===== src/rtl/fetch_unit_if.sv =====
// Fetch stage bus: instruction-memory request/ack, redirect input and decode-side valid/ready.
interface fetch_unit_if;
  logic        imem_req;
  logic [31:0] imem_addr;
  logic        imem_ack;
  logic [31:0] imem_rdata;
  logic        redirect;
  logic [31:0] redirect_pc;
  logic        id_valid;
  logic        id_ready;
  logic [31:0] id_instr;
  logic [31:0] id_pc;
  logic [31:0] id_pc_plus4;
  logic [6:0]  id_opcode;
  logic [2:0]  id_funct3;
  logic        fetch_fault;

  modport master (
    output imem_req, imem_addr, id_valid, id_instr, id_pc, id_pc_plus4,
           id_opcode, id_funct3, fetch_fault,
    input  imem_ack, imem_rdata, redirect, redirect_pc, id_ready
  );

  modport slave (
    input  imem_req, imem_addr, id_valid, id_instr, id_pc, id_pc_plus4,
           id_opcode, id_funct3, fetch_fault,
    output imem_ack, imem_rdata, redirect, redirect_pc, id_ready
  );
endinterface


===== src/rtl/fetch_unit.sv =====
// RV32 fetch: ack in cycle N presents the instruction in N+1; requests stop while the buffer is full.
// Redirect flushes in-flight and buffered words; a misaligned target parks the stage in S_FAULT.
module fetch_unit #(
  parameter logic [31:0] RESET_PC   = 32'h0000_0000,
  parameter int          FIFO_DEPTH = 2
) (
  input  logic          clk,
  input  logic          rst,
  fetch_unit_if.master  bus
);

  localparam int PTR_W = $clog2(FIFO_DEPTH);
  localparam int CNT_W = PTR_W + 1;
  localparam logic [31:0] NOP = 32'h0000_0013;

  typedef enum logic [0:0] {S_FETCH, S_FAULT} state_t;

  state_t             r_state;
  state_t             w_state_nxt;
  logic [31:0]        r_fetch_pc;
  logic [31:0]        r_instr_q [FIFO_DEPTH];
  logic [31:0]        r_pc_q    [FIFO_DEPTH];
  logic [PTR_W-1:0]   r_rd_ptr;
  logic [PTR_W-1:0]   r_wr_ptr;
  logic [CNT_W-1:0]   r_count;

  logic               w_full;
  logic               w_aligned;
  logic               w_req;
  logic               w_valid;
  logic               w_push;
  logic               w_pop;
  logic [31:0]        w_id_instr;
  logic [31:0]        w_id_pc;

  assign w_full    = (r_count == CNT_W'(FIFO_DEPTH));
  assign w_aligned = (bus.redirect_pc[1:0] == 2'b00);

  always_comb begin
    w_state_nxt = r_state;
    w_req       = 1'b0;
    w_valid     = 1'b0;
    if (bus.redirect) begin
      w_state_nxt = w_aligned ? S_FETCH : S_FAULT;
    end else if (!rst && r_state == S_FETCH) begin
      w_req   = !w_full;
      w_valid = (r_count != '0);
    end
  end

  assign w_push = w_req && bus.imem_ack;
  assign w_pop  = w_valid && bus.id_ready;

  always_ff @(posedge clk) begin
    if (rst) begin
      r_state <= S_FETCH;
    end else begin
      r_state <= w_state_nxt;
    end
  end

  always_ff @(posedge clk) begin
    if (rst) begin
      r_fetch_pc <= RESET_PC;
      r_count    <= '0;
      r_rd_ptr   <= '0;
      r_wr_ptr   <= '0;
    end else if (bus.redirect) begin
      r_fetch_pc <= {bus.redirect_pc[31:2], 2'b00};
      r_count    <= '0;
      r_rd_ptr   <= '0;
      r_wr_ptr   <= '0;
    end else begin
      if (w_push) begin
        r_fetch_pc <= r_fetch_pc + 32'd4;
        r_wr_ptr   <= r_wr_ptr + 1'b1;
      end
      if (w_pop) begin
        r_rd_ptr <= r_rd_ptr + 1'b1;
      end
      case ({w_push, w_pop})
        2'b10:   r_count <= r_count + 1'b1;
        2'b01:   r_count <= r_count - 1'b1;
        default: r_count <= r_count;
      endcase
    end
  end

  // Payload storage needs no reset: entries are only visible once counted.
  always_ff @(posedge clk) begin
    if (w_push && !rst) begin
      r_instr_q[r_wr_ptr] <= bus.imem_rdata;
      r_pc_q[r_wr_ptr]    <= r_fetch_pc;
    end
  end

  assign w_id_instr = w_valid ? r_instr_q[r_rd_ptr] : NOP;
  assign w_id_pc    = w_valid ? r_pc_q[r_rd_ptr]    : 32'h0;

  assign bus.imem_req    = w_req;
  assign bus.imem_addr   = r_fetch_pc;
  assign bus.id_valid    = w_valid;
  assign bus.id_instr    = w_id_instr;
  assign bus.id_pc       = w_id_pc;
  assign bus.id_pc_plus4 = w_id_pc + 32'd4;
  assign bus.id_opcode   = w_id_instr[6:0];
  assign bus.id_funct3   = w_id_instr[14:12];
  assign bus.fetch_fault = (r_state == S_FAULT);

endmodule


===== src/flat_wrapper.sv =====
// flat-port wrapper written by rule: the top's interface ports become plain ports
module fetch_unit_flat 
#(
  parameter logic [31:0] RESET_PC   = 32'h0000_0000,
  parameter int          FIFO_DEPTH = 2
)
  (clk, rst, bus_imem_req, bus_imem_addr, bus_id_valid, bus_id_instr, bus_id_pc, bus_id_pc_plus4, bus_id_opcode, bus_id_funct3, bus_fetch_fault, bus_imem_ack, bus_imem_rdata, bus_redirect, bus_redirect_pc, bus_id_ready);
  fetch_unit_if bus_i ();
  input  logic clk;
  input  logic rst;
  output wire logic [$bits(bus_i.imem_req)-1:0] bus_imem_req;
  output wire logic [$bits(bus_i.imem_addr)-1:0] bus_imem_addr;
  output wire logic [$bits(bus_i.id_valid)-1:0] bus_id_valid;
  output wire logic [$bits(bus_i.id_instr)-1:0] bus_id_instr;
  output wire logic [$bits(bus_i.id_pc)-1:0] bus_id_pc;
  output wire logic [$bits(bus_i.id_pc_plus4)-1:0] bus_id_pc_plus4;
  output wire logic [$bits(bus_i.id_opcode)-1:0] bus_id_opcode;
  output wire logic [$bits(bus_i.id_funct3)-1:0] bus_id_funct3;
  output wire logic [$bits(bus_i.fetch_fault)-1:0] bus_fetch_fault;
  input wire logic [$bits(bus_i.imem_ack)-1:0] bus_imem_ack;
  input wire logic [$bits(bus_i.imem_rdata)-1:0] bus_imem_rdata;
  input wire logic [$bits(bus_i.redirect)-1:0] bus_redirect;
  input wire logic [$bits(bus_i.redirect_pc)-1:0] bus_redirect_pc;
  input wire logic [$bits(bus_i.id_ready)-1:0] bus_id_ready;
  assign bus_imem_req = bus_i.imem_req;
  assign bus_imem_addr = bus_i.imem_addr;
  assign bus_id_valid = bus_i.id_valid;
  assign bus_id_instr = bus_i.id_instr;
  assign bus_id_pc = bus_i.id_pc;
  assign bus_id_pc_plus4 = bus_i.id_pc_plus4;
  assign bus_id_opcode = bus_i.id_opcode;
  assign bus_id_funct3 = bus_i.id_funct3;
  assign bus_fetch_fault = bus_i.fetch_fault;
  assign bus_i.imem_ack = bus_imem_ack;
  assign bus_i.imem_rdata = bus_imem_rdata;
  assign bus_i.redirect = bus_redirect;
  assign bus_i.redirect_pc = bus_redirect_pc;
  assign bus_i.id_ready = bus_id_ready;
  fetch_unit #(.RESET_PC(RESET_PC), .FIFO_DEPTH(FIFO_DEPTH)) u_core (.clk(clk), .rst(rst), .bus(bus_i));
endmodule

===== config.mk =====
export PLATFORM = asap7
export DESIGN_NAME = fetch_unit_flat
export DESIGN_NICKNAME = d
export VERILOG_FILES = /design/src/rtl/fetch_unit_if.sv /design/src/rtl/fetch_unit.sv /design/src/flat_wrapper.sv
export SDC_FILE = /design/constraint.sdc
export NUM_CORES = 1
export LEC_CHECK = 0
export BUFFER_PORTS_ARGS = -buffer_cell BUFx2_ASAP7_75t_R
export CORE_AREA = 1.5 1.5 12.9 21.6
export CORNER = TC
export CTS_CLUSTER_DIAMETER = 50
export DETAILED_ROUTE_END_ITERATION = 6
export DIE_AREA = 0 0 14.4 23.1
export GPL_ROUTABILITY_DRIVEN = 1
export GPL_TIMING_DRIVEN = 1
export PLACE_DENSITY = 0.8
export SYNTH_ARGS = -nofsm -noshare
export SYNTH_HDL_FRONTEND = slang
export SYNTH_SLANG_ARGS = --single-unit
export TNS_END_PERCENT = 100

===== constraint.sdc =====
# times in ps, capacitances in fF
create_clock -name clk -period 1309 [get_ports clk]
set_clock_uncertainty 20 [all_clocks]
set_input_delay 196.35 -clock clk [delete_from_list [all_inputs] [get_ports clk]]
set_output_delay 196.35 -clock clk [all_outputs]
set_load 1 [all_outputs]

==> summary.md, run 1 <==
| Metric | Value |
|---|---|
| Status | `finished, final reports clean` |
| DR vias | `roughly 9000` |
| Top delay family on crit path | `simple AND/OR/NAND/NOR gates` |
| Prevailing post-synth register cell | `DFFHQNx1` |
| Drt drc | `0` |
| Largest family of logic cells by synthesized area | `simple AND/OR/NAND/NOR gates` |
| Final setup fails | `0` |
| Worst Min Path Start | `u_core.r_pc_q[0][29]$_DFFE_PP_` |
| Initial Utilization | `0.5402` |
| Die W | `between 10 and 15 um` |
| Worst Tran Pin Value | `approximately 240 ps` |
| Setup TNS | `0 ps` |
| RSZ-0062 raised after global routing | `false` |
| Placed Instance Area | `about 140 um2` |
| Maximum vdd drop | `between 0.001 and 0.0015 V` |
| R2R depth | `6` |
| CTS clk-pin slew, worst paths | `18 ps` |
| Final antenna-violating net count | `0` |
| Via-to-Cell Ratio | `7.001` |
| Setup CP Type | `register to output pin` |
| Worst path cell trace | `INVx2 -> AO21x1 -> OR5x1 -> OR5x1 -> OR5x1 -> XNOR2x1 -> BUFx2` |
| IO Pins | `210` |
| First-pass GRT wire length | `4.309 mm` |
| # fillers | `~1300` |
| FF-to-FF setup slack | `744 ps` |
| Total grt overflow | `0` |
| PortBufs | `slightly above 200` |
| Pin count of the biggest net entering global routing | `64` |
| Ant diodes | `0` |
| Core Area | `~230 um2` |
| Max Cap Viol | `0` |
| Post-layout util | `0.6320` |
| Post-route design area | `143.2 um2` |
| Most common cell after layout, fill and taps aside | `BUFx2` |
| Min Tclk post-route | `862.0 ps` |
| Simple-gate share of the synthesized area | `0.2672` |
| CP Launch Type | `register` |
| H-Tree Depth | `4` |
| CP max FO | `47` |
| Final setup margin | `roughly 450 ps` |
| Max Freq | `about 1.2 GHz` |
| Final period util | `0.6585` |
| Pre-CTS setup slack | `~460 ps` |
| Post-synth ARST share | `0` |
| RR Startpoint | `u_core.r_count[0]$_SDFFE_PP0P_` |
| Commonest cells after routing, fill and taps aside | `BUFx2, DFFHQNx1, NAND2x1` |
| Area of the die | `approximately 330 um2` |
| DR pass1 iterations | `4` |
| Top cells by area, synth | `DFFHQNx1, NAND2x1, AO21x1, OA21x2, NOR2x1` |
| Post-synth top area share | `0.3812` |
| Synth unique cells | `34` |
| Worst path max stage delay | `around 120 ps` |
| TritonCTS Buffers | `17` |
| Critical path endpoint category | `output pin` |
| XOR/XNOR Fraction of Synth Area | `0.04753` |
| Adder-cell share of the synthesized area | `0` |
| Reg2reg end | `u_core.r_pc_q[1][17]$_DFFE_PP_` |
| Cell Rows | `74` |
| Synth Instances | `approximately 1000` |
| Mean post-synth cell area | `0.1228 um2` |
| Post-route total power | `about 440 uW` |
| Nets | `between 1000 and 1500` |
| Fin. max-slew vios | `0` |
| WHS Endpoint | `u_core.r_pc_q[0][29]$_DFFE_PP_` |
| Crit-path slowest cell | `DFFHQNx3` |
| Buffers & Inverters on Critical Path | `2` |
| Routed length per placed instance | `around 2.1 um` |
| Compound-Gate Fraction of Synth Area | `0.2217` |
| Routability cong. | `roughly 0.6` |
| Number of global-route vias before repair | `8487` |
| Critical Path RT | `around 1100 ps` |
| Seq cells post-synth | `160` |
| Post-CTS Setup Bufs | `0` |
| Routed Wire Length | `between 2 and 3 mm` |
| # clock sinks | `between 150 and 200` |
| Pwr/cell area | `about 3000 nW/um2` |
| DR WL M3 | `about 1.4 mm` |
| Seq/Total Area, Yosys | `0.3812` |
| WL M4 | `roughly 270 um` |
| Maximum clock path buffer count | `2` |
| Total track usage | `0.1010` |
| P_leak | `about 140 nW` |
| TritonCTS clock tree | `built` |
| Cell Area, Synth | `around 120 um2` |
| WHS Path Cells | `2` |
| Rel. slew slack | `0.2424` |
| Root Buffer Master | `BUFx4` |
| Arrival time at the worst endpoint | `646 ps` |
| Top layer reached by signal wires | `M5` |
| Min-delay worst type | `register to register` |
| # hold bufs at CTS | `0` |
| DR iter-0 viols | `roughly 130` |
| Worst-Skew Late Latency | `88 ps` |
| Top cell by count, worst path | `OR5x1` |
| Area Overhead vs Synth | `17.00%` |
| # resized after CTS | `0` |
| Leading area contributor after synthesis | `DFFHQNx1` |
| Die Ht | `roughly 23 um` |
| Final hold vios | `0` |
| DRT M2 WL | `~1.0 mm` |
| Yosys warns | `1` |
| Detailed Place HPWL | `around 2.1 mm` |
| Share of layout cells above drive strength 1 | `0.4302` |
-- per-layer routing --
metal  global-route usage  up-vias
M3                 0.2126      555
M1                      -     3596
M6                      0        0
M7                      0        -
M4                0.03772      119
M5                0.03542        0
M2                 0.2055     4887
-- cell usage after synthesis (2+ instances only) --
cell,instances
DFFHQNx1,160
NAND2x1,110
AO21x1,108
INVx1,83
OA21x2,80
BUFx2,79
NOR2x1,79
AND2x2,75
OA211x2,42
OR3x1,35
XNOR2x2,32
OR2x2,22
OR4x1,18
AO32x1,15
OR5x1,12
AOI21x1,8
AND3x1,6
AO22x1,6
OAI21x1,4
AND4x1,3
BUFx3,3
XNOR2x1,3
INVx2,2
NOR3x1,2
-- power breakdown --
group | switching, mW | internal (mW)
clock | 0.0605 | 0.0997
combinational | 0.0335 | 0.0468
sequential | 0.0158 | 0.179
total | 0.110 | 0.326
-- cell families (layout without fill, tap and decap cells) --
family	Yosys count	after routing
and+or+nand+nor	364	364
AOI/OAI and AO/OA	267	267
buffers and inverters	169	327
DFF	160	160
xor gates and xnor gates	36	36
other	1	6
-- layout make-up --
type | count | area, um2 | area share
clock inverters | 8 | 1.239 | 0.008655
flip-flops and latches | 160 | 46.69 | 0.3260
tie cells | 6 | 0.2624 | 0.001833
well taps | 148 | 4.316 | 0.03014
multi-input cells | 667 | 65.65 | 0.4585
clock buffers | 24 | 5.876 | 0.04103
inverters | 85 | 3.747 | 0.02617
repair buffers | 210 | 15.41 | 0.1076
-- worst register-to-register path: cells and delay by family, from the launching register on --
family	cells	stage delay, ps
DFF	1	69
AOI/OAI and AO/OA	2	91
and+or+nand+nor	2	240
buffers and inverters	2	131
-- flip-flops by register name, indices dropped and copies added, names as in the netlist, named ones only --
signal and flops:
u_core.r_pc_q 60, u_core.r_wr_ptr 1, u_core.r_instr_q 64, u_core.r_count 2, u_core.bus.imem_addr 30, u_core.r_rd_ptr 1
u_core.bus.fetch_fault 1
-- per-stage QoR --
stage | hold WS, ps | std cells
after floorplan | 43.64 | 1002
after global placement | 44.84 | 1276
after detailed placement | 44.77 | 1276
after CTS | 45.25 | 1308
after global routing | 46.33 | 1308
final | 45.02 | 1308
-- worst max path at each step --
stage,from,end,slack (ps),depth (start not counted)
after floorplan,bus_redirect,bus_id_pc_plus4[27],607,7
after global placement,bus_redirect,bus_id_pc_plus4[27],464,8
after detailed placement,bus_redirect,bus_id_pc_plus4[31],460,8
after CTS,register,bus_id_pc_plus4[31],453,7
after global routing,register,bus_id_pc_plus4[31],422,7
final,register,bus_id_pc_plus4[31],447,7
(Power assumes the default switching activity.)
==> inputs of run 2 (changes only) <==
- ABC_AREA: not set -> 1
- CORE_AREA: 1.5 1.5 12.9 21.6 -> 1.5 1.5 13.8 23.1
- DIE_AREA: 0 0 14.4 23.1 -> 0 0 15.3 24.6
- PLACE_DENSITY: 0.8 -> 0.79
- clock period: 1309 -> 845 ps (I/O delays scaled with it)
==> run 2 against run 1 <==
Compared with the run above:
- setup slack worse by 300 ps
- synthesized cell count up 18%
- critical path depth up 2
- routed wire length up 5.7%
- combinational power up 53%
- sequential cell count unchanged
- register-to-register slack worse by 410 ps
- global-route usage down 0.53 points
- worst hold slack better by 3.6 ps
- die area up 13%
- synthesized area up 16%
- critical path type unchanged
- critical endpoint is now bus_id_pc_plus4[25]
==> summary.md, run 2 <==
| Metric | Value |
|---|---|
| Share of layout cells above drive strength 1 | `0.2593 (was 0.4302)` |
| Top cells by area, synth | `DFFHQNx1, NOR2x1, AO21x1, NAND2x1, NAND3x1 (was DFFHQNx1, NAND2x1, AO21x1, OA21x2, NOR2x1)` |
| Top delay family on crit path | `flip-flops (was simple AND/OR/NAND/NOR gates)` |
| Seq cells post-synth | `160 (unchanged)` |
| Total grt overflow | `0 (unchanged)` |
| Max Cap Viol | `0 (unchanged)` |
| Rel. slew slack | `0.2001 (was 0.2424)` |
| Most numerous cell in the Yosys netlist | `NOR2x1 (was DFFHQNx1)` |
| Total track usage | `0.09577 (was 0.1010)` |
| Detailed Place HPWL | `2.340 mm (was 2.094 mm)` |
| Area Overhead vs Synth | `16.35% (was 17.00%)` |
| PortBufs | `203 (unchanged)` |
| Fin. max-slew vios | `0 (unchanged)` |
| Maximum clock path buffer count | `2 (unchanged)` |
| # hold bufs at CTS | `0 (unchanged)` |
| Post-layout util | `0.6301 (was 0.6320)` |
| Adder-cell share of the synthesized area | `0 (unchanged)` |
| Setup CP Type | `register to output pin (unchanged)` |
| Pre-CTS setup slack | `191.2 ps (was 459.7 ps)` |
| Top cell by count, worst path | `NOR2x1 (was OR5x1)` |
| Post-synth top cells | `NOR2x1, DFFHQNx1, AO21x1, NAND2x1, INVx1 (was DFFHQNx1, NAND2x1, AO21x1, INVx1, OA21x2)` |
| Routability cong. | `0.5516 (was 0.6026)` |
| Root Buffer Master | `BUFx8 (was BUFx4)` |
| Mean post-synth cell area | `0.1208 um2 (was 0.1228 um2)` |
| Buffers & Inverters on Critical Path | `2 (unchanged)` |
| Die W | `15.30 um (was 14.40 um)` |
| Nets | `1402 (was 1216)` |
| Final setup fails | `0 (unchanged)` |
| Post-CTS Setup Bufs | `0 (unchanged)` |
| Arrival time at the worst endpoint | `547 ps (was 646 ps)` |
| RSZ-0062 raised after global routing | `false (unchanged)` |
| DR WL M3 | `1.551 mm (was 1.383 mm)` |
| DR pass1 iterations | `3 (was 4)` |
| DR iter-0 viols | `159 (was 126)` |
| TritonCTS clock tree | `built (unchanged)` |
| Routed Wire Length | `2.961 mm (was 2.802 mm)` |
| Largest Register | `u_core.r_instr_q (unchanged)` |
| CTS clk-pin slew, worst paths | `15 ps (was 18 ps)` |
| Worst Tran Pin Value | `256.0 ps (was 242.4 ps)` |
| Die Ht | `24.60 um (was 23.10 um)` |
| Pwr/cell area | `4411 nW/um2 (was 3043 nW/um2)` |
| Most common cell after layout, fill and taps aside | `NOR2x1 (was BUFx2)` |
| Critical Path RT | `698 ps (was 1093 ps)` |
| H-Tree Depth | `4 (unchanged)` |
| Worst path max stage delay | `142 ps (was 123 ps)` |
| IO Pins | `210 (unchanged)` |
| Post-synth top area share | `0.3295 (was 0.3812)` |
| Clk pwr share | `0.406 (was 0.368)` |
| Routed length per placed instance | `1.969 um (was 2.142 um)` |
| Simple-gate share of the synthesized area | `0.3508 (was 0.2672)` |
| Core Area | `261.5 um2 (was 226.6 um2)` |
| Final setup margin | `151.2 ps (was 447.0 ps)` |
| Sw Share | `0.2639 (was 0.2519)` |
| Drt drc | `0 (unchanged)` |
| P_leak | `143.6 nW (was 137.6 nW)` |
| Via-to-Cell Ratio | `6.400 (was 7.001)` |
| Min Tclk post-route | `slightly below 700 ps` |
| Maximum vdd drop | `0.001731 V (was 0.001344 V)` |
| Top layer reached by signal wires | `M5 (unchanged)` |
| Cell Area, Synth | `141.6 um2 (was 122.4 um2)` |
| DRT M2 WL | `1.049 mm (was 1.033 mm)` |
| Cell-internal power | `534.8 uW (was 325.8 uW)` |
| Synth Instances | `1172 (was 997)` |
| Pin count of the biggest net entering global routing | `121 (was 64)` |
| First-pass GRT wire length | `4.609 mm (was 4.309 mm)` |
| # resized after CTS | `0 (unchanged)` |
| Commonest cells after routing, fill and taps aside | `NOR2x1, BUFx2, DFFHQNx1 (was BUFx2, DFFHQNx1, NAND2x1)` |
| Ant diodes | `0 (unchanged)` |
| Prevailing post-synth register cell | `DFFHQNx1 (unchanged)` |
| Max Freq | `1.441 GHz` |
| WHS Path Cells | `2 (unchanged)` |
| Final hold vios | `0 (unchanged)` |
| Worst-Skew Late Latency | `80 ps (was 88 ps)` |
| TritonCTS Buffers | `17 (unchanged)` |
| Seq/Total Area, Yosys | `0.3295 (was 0.3812)` |
| Final antenna-violating net count | `0 (unchanged)` |
| Leading area contributor after synthesis | `DFFHQNx1 (unchanged)` |
| Worst path cell trace | `BUFx3 -> AOI21x1 -> NOR2x1 -> NAND2x1 -> NOR2x1 -> NAND2x1 -> NOR2x1 -> XOR2x2 -> BUFx2 (was INVx2 -> AO21x1 -> OR5x1 -> OR5x1 -> OR5x1 -> XNOR2x1 -> BUFx2)` |
| Largest family of logic cells by synthesized area | `simple AND/OR/NAND/NOR gates (unchanged)` |
| Crit-path slowest cell | `DFFHQNx3 (unchanged)` |
| CP max FO | `62 (was 47)` |
| Post-synth ARST share | `0 (unchanged)` |
| # clock sinks | `160 (unchanged)` |
| Status | `finished, final reports clean (unchanged)` |
| Critical path endpoint category | `output pin (unchanged)` |
| Sw Pwr | `191.8 uW (was 109.7 uW)` |
| Gate power share | `0.169 (was 0.184)` |
| Synth unique cells | `29 (was 34)` |
| Max FFs per register | `64 (unchanged)` |
| DR vias | `9625 (was 9157)` |
| Cell Rows | `79 (was 74)` |
| R2R depth | `7 (was 6)` |
| Area of the die | `376.4 um2 (was 332.6 um2)` |
| Min-delay worst type | `register to register (unchanged)` |
| Number of global-route vias before repair | `9306 (was 8487)` |
| CP Launch Type | `register (unchanged)` |
| XOR/XNOR Fraction of Synth Area | `0.03851 (was 0.04753)` |
| Compound-Gate Fraction of Synth Area | `0.2052 (was 0.2217)` |
| Setup TNS | `0 ps (unchanged)` |
| Initial Utilization | `0.5416 (was 0.5402)` |
| FF-to-FF setup slack | `331 ps (was 744 ps)` |
| CP Depth | `9 (was 7)` |
| Final period util | `0.8211` |
| WL M4 | `253 um (was 270 um)` |
| Sequential power share | `0.425 (was 0.448)` |
| Yosys warns | `1 (unchanged)` |
## run 2: cell count changes after synthesis, sizes merged, moves of 26 or more
cell	previous run	this run
AO21	108	136
OA211	42	2
XNOR2	35	9
AND2	75	12
AOI21	8	40
NOR2	79	302
NAND3	0	32
OAI21	4	38
OA21	80	43
## run 2: per-layer routing
metal | GRT usage | vias up
M3 | 0.2093 | 451
M7 | 0 | -
M5 | 0.03370 | 0
M2 | 0.1903 | 5027
M1 | - | 4054
M6 | 0 | 0
M4 | 0.03085 | 93
## run 2: path summary, 6_finish.rpt
path                                         start                                     to
min reg2reg  u_core.bus.imem_addr[25]$_SDFFE_PP0P_  u_core.bus.imem_addr[25]$_SDFFE_PP0P_
min          u_core.bus.imem_addr[25]$_SDFFE_PP0P_  u_core.bus.imem_addr[25]$_SDFFE_PP0P_
max reg2reg    u_core.bus.fetch_fault$_SDFFE_PP0P_       u_core.r_instr_q[0][4]$_DFFE_PP_
max                                       register                    bus_id_pc_plus4[25]
## run 2: cell type report
cell class | count | area, um2
clock buffer | 26 | 7.596
clock inverter | 6 | 0.9914
tie | 6 | 0.2624
tap | 158 | 4.607
multi-input combinational | 830 | 84.18
sequential | 160 | 46.69
fill | 1464 | 96.71
timing repair buffer | 213 | 15.79
inverter | 105 | 4.636
## run 2: power by group through the flow
stage                     Clock, mW  Sequential, mW  Combinational [mW]
after detailed placement          0           0.315               0.122
after floorplan                   0           0.312               0.106
after global placement            0           0.314               0.121
final                         0.295           0.309               0.123
after global routing          0.306           0.310               0.130
after CTS                     0.299           0.309               0.123
## run 2: metrics by stage
| stage | total power, mW | cells | instance area [um2] | hold WS [ps] |
|---|---|---|---|---|
| floorplan | 0.4183 | 1177 | 141.8 | 46.58 |
| global placement | 0.4350 | 1472 | 156.2 | 48.05 |
| detailed placement | 0.4370 | 1472 | 156.2 | 48.83 |
| CTS | 0.7305 | 1504 | 164.8 | 46.50 |
| global route | 0.7466 | 1504 | 164.8 | 46.78 |
| finish | 0.7267 | 1504 | 164.8 | 48.58 |
## run 2: tightest hold or removal path: stages (launching register included)
cell and delay, ps:
DFFHQNx1 51, AO21x1 21, AOI21x1 9
## run 2: cells by family (layout without fill, tap and decap cells)
group / count (synthesis) / count (layout)
simple gates: 513 / 513
compound gates: 283 / 283
buf+inv: 181 / 350
flops: 160 / 160
xor+xnor: 34 / 34
other cells: 1 / 6
==> inputs of run 3 (changes only) <==
- ABC_AREA: 1 -> 0
- CORE_AREA: 1.5 1.5 13.8 23.1 -> 1.5 1.5 12.9 21.6
- DIE_AREA: 0 0 15.3 24.6 -> 0 0 14.4 23.1
- PLACE_DENSITY: 0.79 -> 0.8
- clock period: 845 -> 685 ps (I/O delays scaled with it)
==> run 3 against run 2 <==
Compared with the run above:
- cell count down 12%
- sequential share of layout area is 4.2 points higher
- register-to-register slack worse by 160 ps
- global-route usage rose by 0.38 points
- non-clock buffer count grew 7
- via count fell by 6.2%
- critical endpoint is now bus_id_pc_plus4[31]
==> summary.md, run 3 (same netlist as run 1, synthesis figures left out) <==
| Metric | Value |
|---|---|
| Crit-path slowest cell | `OR4x1 (was DFFHQNx3)` |
| Share of layout cells above drive strength 1 | `0.4350 (was 0.2593)` |
| Commonest cells after routing, fill and taps aside | `BUFx2, DFFHQNx1, NAND2x1 (was NOR2x1, BUFx2, DFFHQNx1)` |
| Detailed Place HPWL | `2.096 mm (was 2.340 mm)` |
| Setup CP Type | `register to output pin (unchanged)` |
| Final setup margin | `20.30 ps (was 151.2 ps)` |
| Final Non-Filler Cells | `1318 (was 1504)` |
| WL M4 | `262 um (was 253 um)` |
| Root Buffer Master | `BUFx4 (was BUFx8)` |
| Total grt overflow | `0 (unchanged)` |
| P_leak | `138.3 nW (was 143.6 nW)` |
| Multi-input logic area | `65.65 um2 (was 84.18 um2)` |
| Placed Instance Area | `137.0 um2 (was 156.2 um2)` |
| Worst path cell trace | `AND2x2 -> OR4x1 -> BUFx3 -> INVx1 -> NAND2x1 -> OR4x1 -> OR5x1 -> XNOR2x1 -> BUFx2 (was BUFx3 -> AOI21x1 -> NOR2x1 -> NAND2x1 -> NOR2x1 -> NAND2x1 -> NOR2x1 -> XOR2x2 -> BUFx2)` |
| Sequential power share | `0.471 (was 0.425)` |
| Worst Setup EP | `bus_id_pc_plus4[31] (was bus_id_pc_plus4[25])` |
| RSZ-0062 raised after global routing | `false (unchanged)` |
| DR vias | `9033 (was 9625)` |
| Nets | `1226 (was 1402)` |
| Ant diodes | `0 (unchanged)` |
| Status | `finished, final reports clean (unchanged)` |
| Final hold vios | `0 (unchanged)` |
| Arrival time at the worst endpoint | `542 ps (was 547 ps)` |
| Post-layout util | `0.6324 (was 0.6301)` |
| Area Overhead vs Synth | `17.07% (was 16.35%)` |
| Cell Rows | `74 (was 79)` |
| CP max FO | `21 (was 62)` |
| Final setup fails | `0 (unchanged)` |
| Die Ht | `23.10 um (was 24.60 um)` |
| Maximum vdd drop | `0.001611 V (was 0.001731 V)` |
| Rel. slew slack | `0.4950 (was 0.2001)` |
| Sw Share | `0.2726 (was 0.2639)` |
| Clk pwr share | `0.337 (was 0.406)` |
| DR pass1 iterations | `4 (was 3)` |
| Initial Utilization | `0.5402 (was 0.5416)` |
| TritonCTS clock tree | `built (unchanged)` |
| R2R depth | `9 (was 7)` |
| Fin Hold WS | `14.83 ps (was 48.58 ps)` |
| Routability cong. | `0.6235 (was 0.5516)` |
| RR Startpoint | `u_core.r_count[1]$_SDFFE_PP0P_ (was u_core.bus.fetch_fault$_SDFFE_PP0P_)` |
| Fin. max-slew vios | `0 (unchanged)` |
| Max Freq | `between 1.5 and 2 GHz` |
| Die W | `14.40 um (was 15.30 um)` |
| Register area | `46.69 um2 (unchanged)` |
| Largest Register | `u_core.r_instr_q (unchanged)` |
| Worst Tran Pin Value | `161.6 ps (was 256.0 ps)` |
| Post-route design area | `143.3 um2 (was 164.8 um2)` |
| # hold bufs at CTS | `0 (unchanged)` |
| Worst path max stage delay | `68 ps (was 142 ps)` |
| DR iter-0 viols | `179 (was 159)` |
| Pin count of the biggest net entering global routing | `77 (was 121)` |
| # clock sinks | `160 (unchanged)` |
| Top cell by count, worst path | `OR4x1 (was NOR2x1)` |
| Pre-CTS setup slack | `96.02 ps (was 191.2 ps)` |
| Cell-internal power | `576.2 uW (was 534.8 uW)` |
| IO Pins | `210 (unchanged)` |
| Routed Wire Length | `2.739 mm (was 2.961 mm)` |
| Routed length per placed instance | `2.078 um (was 1.969 um)` |
| Post-route total power | `792.4 uW (was 726.7 uW)` |
| Worst-Skew Late Latency | `87 ps (was 80 ps)` |
| Post-Place Cells | `1285 (was 1472)` |
| Maximum clock path buffer count | `2 (unchanged)` |
| First-pass GRT wire length | `4.267 mm (was 4.609 mm)` |
| Final antenna-violating net count | `0 (unchanged)` |
| DR WL M3 | `1.347 mm (was 1.551 mm)` |
| Critical Path RT | `562 ps (was 698 ps)` |
| PortBufs | `203 (unchanged)` |
| Max FFs per register | `64 (unchanged)` |
| # fillers | `1275 (was 1464)` |
| H-Tree Depth | `4 (unchanged)` |
| Core Area | `226.6 um2 (was 261.5 um2)` |
| Min Tclk post-route | `between 600 and 700 ps` |
| FF-to-FF setup slack | `175 ps (was 331 ps)` |
| Pwr/cell area | `5530 nW/um2 (was 4411 nW/um2)` |
| Worst setup startpoint | `u_core.r_count[1]$_SDFFE_PP0P_` |
| Drt drc | `0 (unchanged)` |
| Via-to-Cell Ratio | `6.854 (was 6.400)` |
| CTS clk-pin slew, worst paths | `18 ps (was 15 ps)` |
| Total track usage | `0.09957 (was 0.09577)` |
| Setup TNS | `0 ps (unchanged)` |
| Max Cap Viol | `0 (unchanged)` |
| Min-delay worst type | `primary input to register (was register to register)` |
| Critical path endpoint category | `output pin (unchanged)` |
| Area of the die | `332.6 um2 (was 376.4 um2)` |
| Number of global-route vias before repair | `8347 (was 9306)` |
| CP Launch Type | `register (unchanged)` |
| TritonCTS Buffers | `17 (unchanged)` |
| Sw Pwr | `216.0 uW (was 191.8 uW)` |
| Final period util | `0.9704` |
| Gate power share | `0.193 (was 0.169)` |
| Most common cell after layout, fill and taps aside | `BUFx2 (was NOR2x1)` |
| DRT M2 WL | `1.031 mm (was 1.049 mm)` |
| Reg2reg end | `u_core.r_count[0]$_SDFFE_PP0P_ (was u_core.r_instr_q[0][4]$_DFFE_PP_)` |
[run 3: changes by cell type in the layout (fill, tap and decap cells not counted), sizes merged, moves of 20 or more]
cell and change:
NOR3 -25, OR2 +20, AOI21 -32, AOI22 -21
AO21 -28, NAND3 -32, NOR2 -223, XOR2 -24
AND2 +63, XNOR2 +26, OA211 +40, OAI21 -34
OR3 +24, OA21 +37
[run 3: critical path: cells and delay by family (launching register included)]
family	cells	cell delay, ps
xor gates and xnor gates	1	24
buffers and inverters	3	132
and+or+nand+nor	5	219
DFF	1	67
[run 3: area by class of cell]
type	count	area share
Clock buffer	19	0.02961
Clock inverter	13	0.01292
Inverter	85	0.02615
Multi-Input combinational cell	667	0.4582
Sequential cell	160	0.3258
Tap cell	148	0.03012
Tie cell	6	0.001832
Timing Repair Buffer	220	0.1153
[run 3: power groups by stage]
stage          combinational, mW  sequential (mW)  clock (mW)
2_1_floorplan              0.131            0.379           0
3_3_place_gp               0.150            0.382           0
3_5_place_dp               0.152            0.382           0
4_1_cts                    0.153            0.373       0.270
5_1_grt                    0.160            0.375       0.280
6_report                   0.153            0.373       0.267
[run 3: layer usage]
| layer | vias up | GRT usage | part of all wire |
|---|---|---|---|
| M2 | 4738 | 0.2114 | 0.38 |
| M6 | 0 | 0 | 0 |
| M1 | 3617 | - | - |
| M5 | 0 | 0.03288 | 0.036 |
| M4 | 107 | 0.03430 | 0.096 |
| M7 | - | 0 | 0 |
| M3 | 571 | 0.2058 | 0.49 |
[run 3: what timing repair did]
item                                    in CTS  in global routing
endpoints found under the setup margin       0                  2
setup buffers                                0                  1
resized for setup                            0                  0
[run 3: worst min-delay path by stage]
stage                                 startpoint  cells after the start  slack [ps]                                     to
2_1_floorplan     u_core.r_pc_q[0][10]$_DFFE_PP_                      2          44         u_core.r_pc_q[0][10]$_DFFE_PP_
3_3_place_gp   u_core.r_instr_q[1][23]$_DFFE_PP_                      2          45      u_core.r_instr_q[1][23]$_DFFE_PP_
3_5_place_dp       u_core.r_pc_q[0][4]$_DFFE_PP_                      2          45          u_core.r_pc_q[0][4]$_DFFE_PP_
4_1_cts                      bus_redirect_pc[10]                      2          12  u_core.bus.imem_addr[10]$_SDFFE_PP0P_
5_1_grt                      bus_redirect_pc[10]                      2           8  u_core.bus.imem_addr[10]$_SDFFE_PP0P_
6_report                     bus_redirect_pc[10]                      2          15  u_core.bus.imem_addr[10]$_SDFFE_PP0P_
